File: src/rtl/shake_pkg.sv
`default_nettype none
// ============================================================================
// Module      : shake_pkg
// Description : Shared constants and dump FSM state encoding for the SHAKE
//               squeeze path.
// Revision    : 1.0 - initial release
// ============================================================================
package shake_pkg;

    localparam int WORD_WIDTH          = 64;
    localparam int SHAKE128_RATE_WORDS = 21;
    localparam int SHAKE256_RATE_WORDS = 17;

    typedef enum logic [2:0] {
        WAIT_HEADER = 3'd0,
        WAIT_BUFFER = 3'd1,
        DUMP        = 3'd2,
        RELEASE     = 3'd3,
        WAIT_CLEAR  = 3'd4
    } dump_state_t;

    // Index of the last word of a rate block: mode 0 = SHAKE128, 1 = SHAKE256.
    function automatic logic [4:0] rate_last_word(input logic mode);
        return mode ? 5'(SHAKE256_RATE_WORDS - 1) : 5'(SHAKE128_RATE_WORDS - 1);
    endfunction

endpackage
`default_nettype wire

File: src/rtl/dump_counter.sv
`default_nettype none
// ============================================================================
// Module      : dump_counter
// Description : Remaining-bits down-counter with last-word detect and
//               valid-bit count of the final word.
// Revision    : 1.0 - initial release
// ============================================================================
module dump_counter
    import shake_pkg::*;
#(
    parameter int LEN_WIDTH = 32
) (
    input  logic                 clk,
    input  logic                 rst,
    input  logic                 i_load,
    input  logic [LEN_WIDTH-1:0] i_load_value,
    input  logic                 i_decrement,
    output logic                 o_last_word,
    output logic [5:0]           o_last_word_bits
);

    localparam logic [LEN_WIDTH-1:0] c_word_bits = LEN_WIDTH'(WORD_WIDTH);

    logic [LEN_WIDTH-1:0] r_remaining;

    // Saturating step of min(64, remaining) so the count cannot wrap.
    always_ff @(posedge clk or posedge rst) begin
        if (rst) begin
            r_remaining <= '0;
        end else if (i_load) begin
            r_remaining <= i_load_value;
        end else if (i_decrement) begin
            r_remaining <= (r_remaining > c_word_bits) ? (r_remaining - c_word_bits) : '0;
        end
    end

    assign o_last_word      = (r_remaining <= c_word_bits);
    assign o_last_word_bits = r_remaining[5:0];

endmodule
`default_nettype wire

File: src/rtl/dump_fsm.sv
`default_nettype none
// ============================================================================
// Module      : dump_fsm
// Description : Streams squeezed SHAKE output words from the PISO, requesting
//               refills per rate block until the requested length is sent.
// Revision    : 1.0 - initial release
// ============================================================================
module dump_fsm
    import shake_pkg::*;
#(
    parameter int LEN_WIDTH = 32
) (
    input  logic                 clk,
    input  logic                 rst,
    input  logic                 header_valid,
    input  logic [LEN_WIDTH-1:0] output_length,
    input  logic                 mode,
    input  logic                 output_buffer_ready,
    input  logic                 ready_in,
    output logic                 valid_out,
    output logic                 last_out,
    output logic [5:0]           last_word_bits,
    output logic                 shift_enable,
    output logic                 output_buffer_consumed_wr,
    output logic                 squeeze_request,
    output logic                 done_out
);

    dump_state_t r_state;
    logic [4:0]  r_word_cnt;
    logic        r_mode;
    logic        r_final;
    logic        r_zero_done;

    logic        w_load;
    logic        w_last_word;
    logic [5:0]  w_last_bits;
    logic        w_in_dump;
    logic [4:0]  w_rate_last;

    assign w_in_dump   = (r_state == DUMP);
    assign w_load      = (r_state == WAIT_HEADER) && header_valid;
    assign w_rate_last = rate_last_word(r_mode);

    dump_counter #(
        .LEN_WIDTH (LEN_WIDTH)
    ) u_dump_counter (
        .clk              (clk),
        .rst              (rst),
        .i_load           (w_load),
        .i_load_value     (output_length),
        .i_decrement      (shift_enable),
        .o_last_word      (w_last_word),
        .o_last_word_bits (w_last_bits)
    );

    always_ff @(posedge clk or posedge rst) begin
        if (rst) begin
            r_state     <= WAIT_HEADER;
            r_word_cnt  <= 5'd0;
            r_mode      <= 1'b0;
            r_final     <= 1'b0;
            r_zero_done <= 1'b0;
        end else begin
            r_zero_done <= 1'b0;
            case (r_state)
                WAIT_HEADER: begin
                    if (header_valid) begin
                        r_mode <= mode;
                        if (output_length == '0) begin
                            r_zero_done <= 1'b1;
                        end else begin
                            r_state <= WAIT_BUFFER;
                        end
                    end
                end
                WAIT_BUFFER: begin
                    r_word_cnt <= 5'd0;
                    if (output_buffer_ready) begin
                        r_state <= DUMP;
                    end
                end
                DUMP: begin
                    if (ready_in) begin
                        // End of output takes precedence over end of block.
                        if (w_last_word || (r_word_cnt == w_rate_last)) begin
                            r_final    <= w_last_word;
                            r_word_cnt <= 5'd0;
                            r_state    <= RELEASE;
                        end else begin
                            r_word_cnt <= r_word_cnt + 5'd1;
                        end
                    end
                end
                RELEASE: begin
                    r_state <= WAIT_CLEAR;
                end
                WAIT_CLEAR: begin
                    if (!output_buffer_ready) begin
                        r_state <= r_final ? WAIT_HEADER : WAIT_BUFFER;
                    end
                end
                default: begin
                    r_state <= WAIT_HEADER;
                end
            endcase
        end
    end

    assign valid_out                 = w_in_dump;
    assign last_out                  = w_in_dump && w_last_word;
    assign last_word_bits            = last_out ? w_last_bits : 6'd0;
    assign shift_enable              = w_in_dump && ready_in;
    assign output_buffer_consumed_wr = (r_state == RELEASE);
    assign squeeze_request           = (r_state == RELEASE) && !r_final;
    assign done_out                  = r_zero_done || ((r_state == RELEASE) && r_final);

endmodule
`default_nettype wire

File: config.mk
export PLATFORM = ihp-sg13g2
export DESIGN_NAME = dump_fsm
export DESIGN_NICKNAME = d
export VERILOG_FILES = /design/src/rtl/shake_pkg.sv /design/src/rtl/dump_counter.sv /design/src/rtl/dump_fsm.sv
export SDC_FILE = /design/constraint.sdc
export NUM_CORES = 1
export LEC_CHECK = 0
export BUFFER_PORTS_ARGS = -buffer_cell sg13g2_buf_2
export CAP_MARGIN = 30
export CELL_PAD_IN_SITES_DETAIL_PLACEMENT = 1
export CELL_PAD_IN_SITES_GLOBAL_PLACEMENT = 1
export CORE_MARGIN = 18
export CORE_UTILIZATION = 40
export DETAILED_ROUTE_END_ITERATION = 7
export PLACE_DENSITY_LB_ADDON = 0.1
export SETUP_SLACK_MARGIN = 0.3
export SLEW_MARGIN = 5
export SYNTH_ARGS = -nofsm -noshare
export SYNTH_HDL_FRONTEND = slang
export SYNTH_SLANG_ARGS = --single-unit
File: constraint.sdc
create_clock -name clk -period 1.4 [get_ports clk]
set_clock_uncertainty 0.2 [all_clocks]
set_input_delay 0.07 -clock clk [delete_from_list [all_inputs] [get_ports clk]]
set_output_delay 0.07 -clock clk [all_outputs]
set_load 0.01 [all_outputs]
==> results of run 1 <==
-- final timing paths --
kind,startpoint,endpoint,slack [ns],cells past startpoint
worst max-delay path,u_dump_counter.r_remaining[19]$_DFFE_PP0P_,last_word_bits[4],-0.35,8
worst min-delay path,output_length[7],r_zero_done$_DFF_PP0_,0.002,6
worst max register to register,u_dump_counter.r_remaining[19]$_DFFE_PP0P_,r_word_cnt[4]$_DFFE_PP0P_,-0.34,11
worst min register to register,u_dump_counter.r_remaining[1]$_DFFE_PP0P_,u_dump_counter.r_remaining[1]$_DFFE_PP0P_,0.12,2
max in group asynchronous,rst,u_dump_counter.r_remaining[20]$_DFFE_PP0P_,0.34,5
min in group asynchronous,rst,u_dump_counter.r_remaining[10]$_DFFE_PP0P_,0.27,3
-- flip-flops by register name (all words and copies together) (netlist names) --
signal	cells
u_dump_counter.r_remaining	32
r_word_cnt	5
r_state	3
r_final	1
r_mode	1
r_zero_done	1
-- final cells by class --
type                       count  area, µm²  share of cell area
sequential                    43       2120               0.287
multi-input combinational    246       2570               0.348
clock inverter                 5       27.2             0.00368
timing repair buffer         219       2440               0.330
clock buffer                  11        145              0.0196
inverter                      15       92.5              0.0125
-- per-layer routing --
layer	global-route usage	wire [µm]	vias up
Metal2	0.245	7980	1502
Metal3	0.133	5760	105
Metal5	0	0	-
Metal1	-	-	1636
Metal4	0	715	0
-- power breakdown --
| part | internal [mW] | switching, mW |
|---|---|---|
| clock network | 0.263 | 0.300 |
| logic | 1.12 | 1.19 |
| registers | 2.38 | 0.197 |
| total | 3.76 | 1.68 |
-- cell usage after synthesis, types with 8 or more instances --
library cell / instances / share of area
a22oi_1: 20 / 0.046
and2_1: 8 / 0.015
buf_1: 13 / 0.020
dfrbpq_1: 43 / 0.45
inv_1: 15 / 0.017
nand2_1: 37 / 0.057
nand2b_1: 10 / 0.019
nand3_1: 31 / 0.059
nand3b_1: 8 / 0.021
nand4_1: 16 / 0.037
nor2_1: 18 / 0.028
nor3_1: 16 / 0.031
nor4_1: 15 / 0.035
o21ai_1: 29 / 0.056
-- cells in the final DEF (no fill, tap or decap), types with 2 or more instances in the layout --
cell type,synthesis,routed
a21o_1,5,5
a21oi_1,6,5
a22oi_1,20,20
and2_1,8,6
and2_2,0,2
and4_1,4,3
buf_1,13,91
buf_16,0,2
buf_2,6,71
buf_4,0,12
buf_8,0,18
dfrbpq_1,43,37
dfrbpq_2,0,6
dlygate4sd3_1,0,36
inv_1,15,16
inv_2,0,3
nand2_1,37,32
nand2_2,1,6
nand2b_1,10,10
nand3_1,31,31
nand3b_1,8,8
nand4_1,16,16
nor2_1,18,15
nor2_2,0,3
nor2b_2,0,3
nor3_1,16,8
nor3_2,0,8
nor4_1,15,9
nor4_2,2,8
o21ai_1,29,29
or2_1,3,3
or4_1,3,3
xnor2_1,4,4
xor2_1,3,3
-- through the flow --
step / cells / TNS, ns
2_1_floorplan: 323 / -0.188
3_3_place_gp: 451 / -1.48
3_5_place_dp: 451 / -2.73
4_1_cts: 527 / -6.68
5_1_grt: 539 / -12.89
6_report: 539 / -9.69
-- cell families after synthesis --
logic type,Yosys count,share of synthesized area
buffers and inverters,34,0.0487
and+or+nand+nor,177,0.352
muxes,1,0.00383
xor gates and xnor gates,7,0.0215
AOI/OAI and AO/OA,61,0.129
DFF,43,0.445
-- worst register-to-register path, stage delays in order (launching register included) --
cell,delay (ns)
dfrbpq_2,0.19
nor4_2,0.21
and4_1,0.23
nand4_1,0.15
buf_2,0.13
buf_8,0.08
buf_1,0.09
buf_8,0.08
buf_8,0.07
buf_8,0.07
nand3_1,0.04
nand3_1,0.08
-- what timing repair did --
| item | CTS | global route |
|---|---|---|
| setup endpoints to repair | 52 | 54 |
| hold buffers | 36 | 24 |
| hold endpoints to repair | 41 | 24 |
| setup buffers | 24 | 12 |
| pin swaps | 15 | 27 |
| resized for setup | 51 | 19 |
==> reports/results.tsv, run 1 <==
stage	metric	value	unit
cts	cts_tree	built	
timing	final_max_slew_viol_count	0	
layout	design_area	7390	µm²
routing	post-route-drc-count	0	
timing	setup_violations	46	
worst_setup_path	cp_top_family	simple AND/OR/NAND/NOR gates	
worst_setup_path	cp_num_buf_inv	4	
cts	htree_levels	3	
yosys	postSynthCellCount	323	
layout	final_util	0.644	
yosys	ys_warn_count	1	
cts	clk_path_buf_depth	2	
yosys	postSynthAreaPerCell	14.7	µm²
die	fp.coreArea	11500	µm²
timing	hold-worst-slack	0.00153	ns
layout	fillers	792	
die	nWellTaps	0	
worst_setup_path	arrival	1.48	ns
routing	wl_per_cell	26.8	µm
worst_setup_path	worst_path_most_repeated_cell	buf_2	
place	postPlaceCellArea	5890	µm²
layout	area_delta_synth_final	56.1	%
yosys	synth-main-ff-cell	dfrbpq_1	
place	gp_congestion	0.491	
die	start_util	0.412	
pwr	p_leak	247	nW
yosys	ys_seq_area_frac	0.445	
place	pre_cts_ws	-0.110	ns
routing	via_per_inst	6.02	
pwr	p_total	5.44	mW
pwr	p_per_area	737	nW/µm²
grt	grt_util_all_layers	0.0907	
pwr	ir_worst_vdd	0.00799	V
timing	drv_fanout	0	
cts	numCtsBuffers	9	
status	status	finished, violations left	
worst_setup_path	max_stage_delay	0.23	ns
yosys	yosysUniqueCellTypes	29	
worst_setup_path	startpoint_type	register	
status	violations	negative setup slack	
grt	grt_overflow	0	
layout	nets	572	
routing	ant_nets	0	
die	ios	50	
worst_hold_path	hold_class	in2reg	
timing	finalHoldViolCount	0	
routing	drt_iter0_markers	183	
place	port_buffers	49	
die	die-area	21000	µm²
layout	drive_gt1_frac	0.269	
grt	antenna_found_initial	0	
routing	wl	14.5	mm
place	dpl.hpwl	9.65	mm
grt	grt_pass1_wl	22.0	mm
worst_setup_path	path_cells	nor4_2 > and4_1 > nand4_1 > buf_2 > buf_8 > buf_16 > nor3_2 > buf_2	
timing	tightest_slew	0.336	ns
layout	n_antenna_cell	0	
die	rows	28	
grt	grt_max_degree	9	
timing	rsz0062_at_grt	yes	
worst_setup_path	cp_max_fo	7	
worst_setup_path	path_class	reg2out	
timing	timing.final.ws_setup	-0.349	ns
yosys	ys_ff_latch	43	
routing	first_pass_iters	4	
routing	dr_total_vias	3243	
die	die_w	145	µm
worst_setup_path	required	1.13	ns
worst_setup_path	crit_path_end_kind	output port	
timing	period_minus_slack	1.75	ns
flow_run	max_cap_violations	0	
worst_setup_path	slowest_stage	and4_1	
cts	clock-sinks	43	
grt	grt_pass1_vias	3241	
yosys	syn_area	4730	µm²
cts	cts-root-buf	buf_4	
yosys	synth_fp_nets	361	
timing	max_freq	572	MHz
cts	clk_latency	0.23	ns
timing	period_share	1.25	
timing	slew_headroom	0.866	
die	fp.dieH	145	µm
cts	clk_pin_slew	0.05	ns
No activity file was read; power rests on OpenSTA's default activity.
==> run 2, diff against run 1 <==
--- a/config.mk
+++ b/config.mk
@@ -14,6 +14,7 @@
 export DETAILED_ROUTE_END_ITERATION = 7
 export PLACE_DENSITY_LB_ADDON = 0.1
 export SETUP_SLACK_MARGIN = 0.3
+export SKIP_CTS_REPAIR_TIMING = 1
 export SLEW_MARGIN = 5
 export SYNTH_ARGS = -nofsm -noshare
 export SYNTH_HDL_FRONTEND = slang
==> reports/results.tsv, run 2 (same netlist as run 1, synthesis figures left out) <==
stage	metric	value	unit	change
place	port_buffers	49		unchanged
cts	clk_latency	0.23	ns	about the same
die	nWellTaps	0		unchanged
pwr	ir_worst_vdd	0.00616	V	-23%
worst_setup_path	max_stage_delay	0.21	ns	-0.02 ns
worst_setup_path	worstReg2RegStart	u_dump_counter.r_remaining[18]$_DFFE_PP0P_		
worst_setup_path	startpoint_type	register		
worst_setup_path	cp_top_family	simple AND/OR/NAND/NOR gates		
timing	period_minus_slack	1.76	ns	+0.0125 ns
pwr	p_per_area	744	nW/µm²	+0.98%
timing	timing.final.ws_setup	-0.361	ns	-0.0125 ns
timing	rsz0062_at_grt	yes		
flow_run	max_cap_violations	0		unchanged
status	status	finished, violations left		
cts	clock-sinks	43		unchanged
die	die-area	21000	µm²	unchanged
grt	grt_pass1_wl	19.0	mm	-13%
layout	largest_register_ffs	32		unchanged
timing	period_share	1.26		+0.00891
routing	post-route-drc-count	0		unchanged
layout	area_delta_synth_final	53.3	%	
layout	drive_gt1_frac	0.264		-0.00515
layout	reg_top3	u_dump_counter.r_remaining x32, r_word_cnt x5, r_state x3		
cts	numCtsBuffers	9		unchanged
grt	grt_max_degree	9		unchanged
grt	antenna_found_initial	0		unchanged
timing	finalHoldViolCount	0		unchanged
worst_setup_path	slowest_stage	nor4_2		
routing	dr_total_vias	3132		-3.4%
routing	wl_per_cell	26.6	µm	-0.75%
grt	grt_overflow	0		unchanged
die	fp.dieH	145	µm	unchanged
die	die_w	145	µm	unchanged
routing	first_pass_iters	4		unchanged
worst_setup_path	crit_path_end_kind	output port		
timing	setup_violations	45		-2.2%
layout	n_antenna_cell	0		unchanged
die	ios	50		unchanged
pwr	p_total	5.40	mW	-0.83%
grt	grt_util_all_layers	0.0785		-0.0123
layout	regMostFlops	u_dump_counter.r_remaining		
timing	max_freq	568	MHz	-0.71%
cts	clk_pin_slew	0.05	ns	about the same
layout	final_util	0.632		-0.0115
worst_setup_path	crit_start	u_dump_counter.r_remaining[18]$_DFFE_PP0P_		
worst_hold_path	hold_class	in2reg		
place	gp_congestion	0.491		unchanged
worst_setup_path	cp_num_buf_inv	4		unchanged
routing	ant_nets	0		unchanged
cts	clk_path_buf_depth	2		unchanged
cts	cts_tree	built		
pwr	p_leak	259	nW	+4.9%
timing	drv_fanout	0		unchanged
place	dpl.hpwl	9.65	mm	unchanged
worst_hold_path	holdCritStartpoint	output_length[27]		
routing	drt_iter0_markers	161		-12%
timing	slew_headroom	0.891		+0.0245
die	rows	28		unchanged
worst_setup_path	path_class	reg2out		
routing	via_per_inst	5.99		-0.47%
timing	final_max_slew_viol_count	0		unchanged
die	fp.coreArea	11500	µm²	unchanged
worst_setup_path	path_cells	nor4_2 > and4_1 > nand4_1 > buf_2 > buf_8 > buf_16 > nor3_2 > buf_2		
timing	tightest_slew	0.275	ns	-0.0614 ns
cts	cts-root-buf	buf_4		
grt	grt_pass1_vias	2937		-9.4%
layout	stdcell_count	523		-3.0%
layout	layout_commonest_cell	buf_1		
layout	design_area	7260	µm²	-1.8%
worst_setup_path	required	1.13	ns	about the same
status	violations	negative setup slack		
worst_setup_path	arrival	1.49	ns	about the same
layout	fillers	786		-0.76%
layout	nets	556		-2.8%
worst_setup_path	worst_path_most_repeated_cell	buf_2		
place	postPlaceCellArea	5890	µm²	unchanged
cts	htree_levels	3		unchanged
place	placed_cells	451		unchanged
die	start_util	0.412		unchanged
routing	wl	13.9	mm	-3.7%
worst_setup_path	cp_max_fo	7		unchanged
layout	final_cell_mix	81 x buf_1, 64 x buf_2, 37 x dfrbpq_1		
run 2: cell count changes in the layout (fill, tap and decap cells not counted), moves of 2 or more:
cell / change
buf_1: -10
buf_2: -7
buf_4: +2
buf_8: -2
nor3_1: -2
nor3_2: +2
nor4_1: +5
nor4_2: -5
run 2: area by class of cell:
cell class                      count  area [µm²]  share of cell area
Inverter                           15         103              0.0143
Clock inverter                      5        27.2             0.00375
Sequential cell                    43        2120               0.292
Clock buffer                       11         145              0.0200
Multi-Input combinational cell    246        2540               0.349
Timing Repair Buffer              203        2330               0.321
run 2: worst register-to-register path: stages, from the launching register on:
cell and delay [ns]:
dfrbpq_2 0.20, nor4_2 0.21, and4_1 0.21, nand4_1 0.13, buf_2 0.13, buf_8 0.08, buf_1 0.08, buf_8 0.09
buf_8 0.08, nand3_1 0.04, nand3_1 0.08
run 2: final timing paths:
check                                                        endpoint  slack (ns)  cells past startpoint
max in group asynchronous  u_dump_counter.r_remaining[17]$_DFFE_PP0P_        0.33                      5
min                                             r_zero_done$_DFF_PP0_        0.03                      6
min reg2reg                u_dump_counter.r_remaining[31]$_DFFE_PP0P_        0.13                      2
min in group asynchronous  u_dump_counter.r_remaining[10]$_DFFE_PP0P_        0.28                      3
max                                                 last_word_bits[2]       -0.36                      8
max reg2reg                                 r_word_cnt[4]$_DFFE_PP0P_       -0.25                     10
run 2: power by group:
group | switching [mW] | internal (mW) | total (mW)
combinational | 1.17 | 1.09 | 2.26
clock | 0.301 | 0.263 | 0.565
sequential | 0.197 | 2.38 | 2.58
total | 1.67 | 3.73 | 5.40
run 2: stage by stage:
stage	hold slack, ns	setup TNS (ns)	worst slack (ns)
finish	0.0257	-7.77	-0.361
CTS	-0.207	-5.56	-0.383
detailed placement	0.0418	-2.73	-0.110
global placement	0.0401	-1.48	-0.0671
global route	0.0443	-10.76	-0.440
floorplan	-0.0344	-0.188	-0.0220
run 2: layer usage:
metal   track usage  share of wire  wire [µm]
Metal2        0.204           0.55       7680
Metal3        0.120           0.41       5700
Metal4            0          0.039        541
Metal5            0              0          0
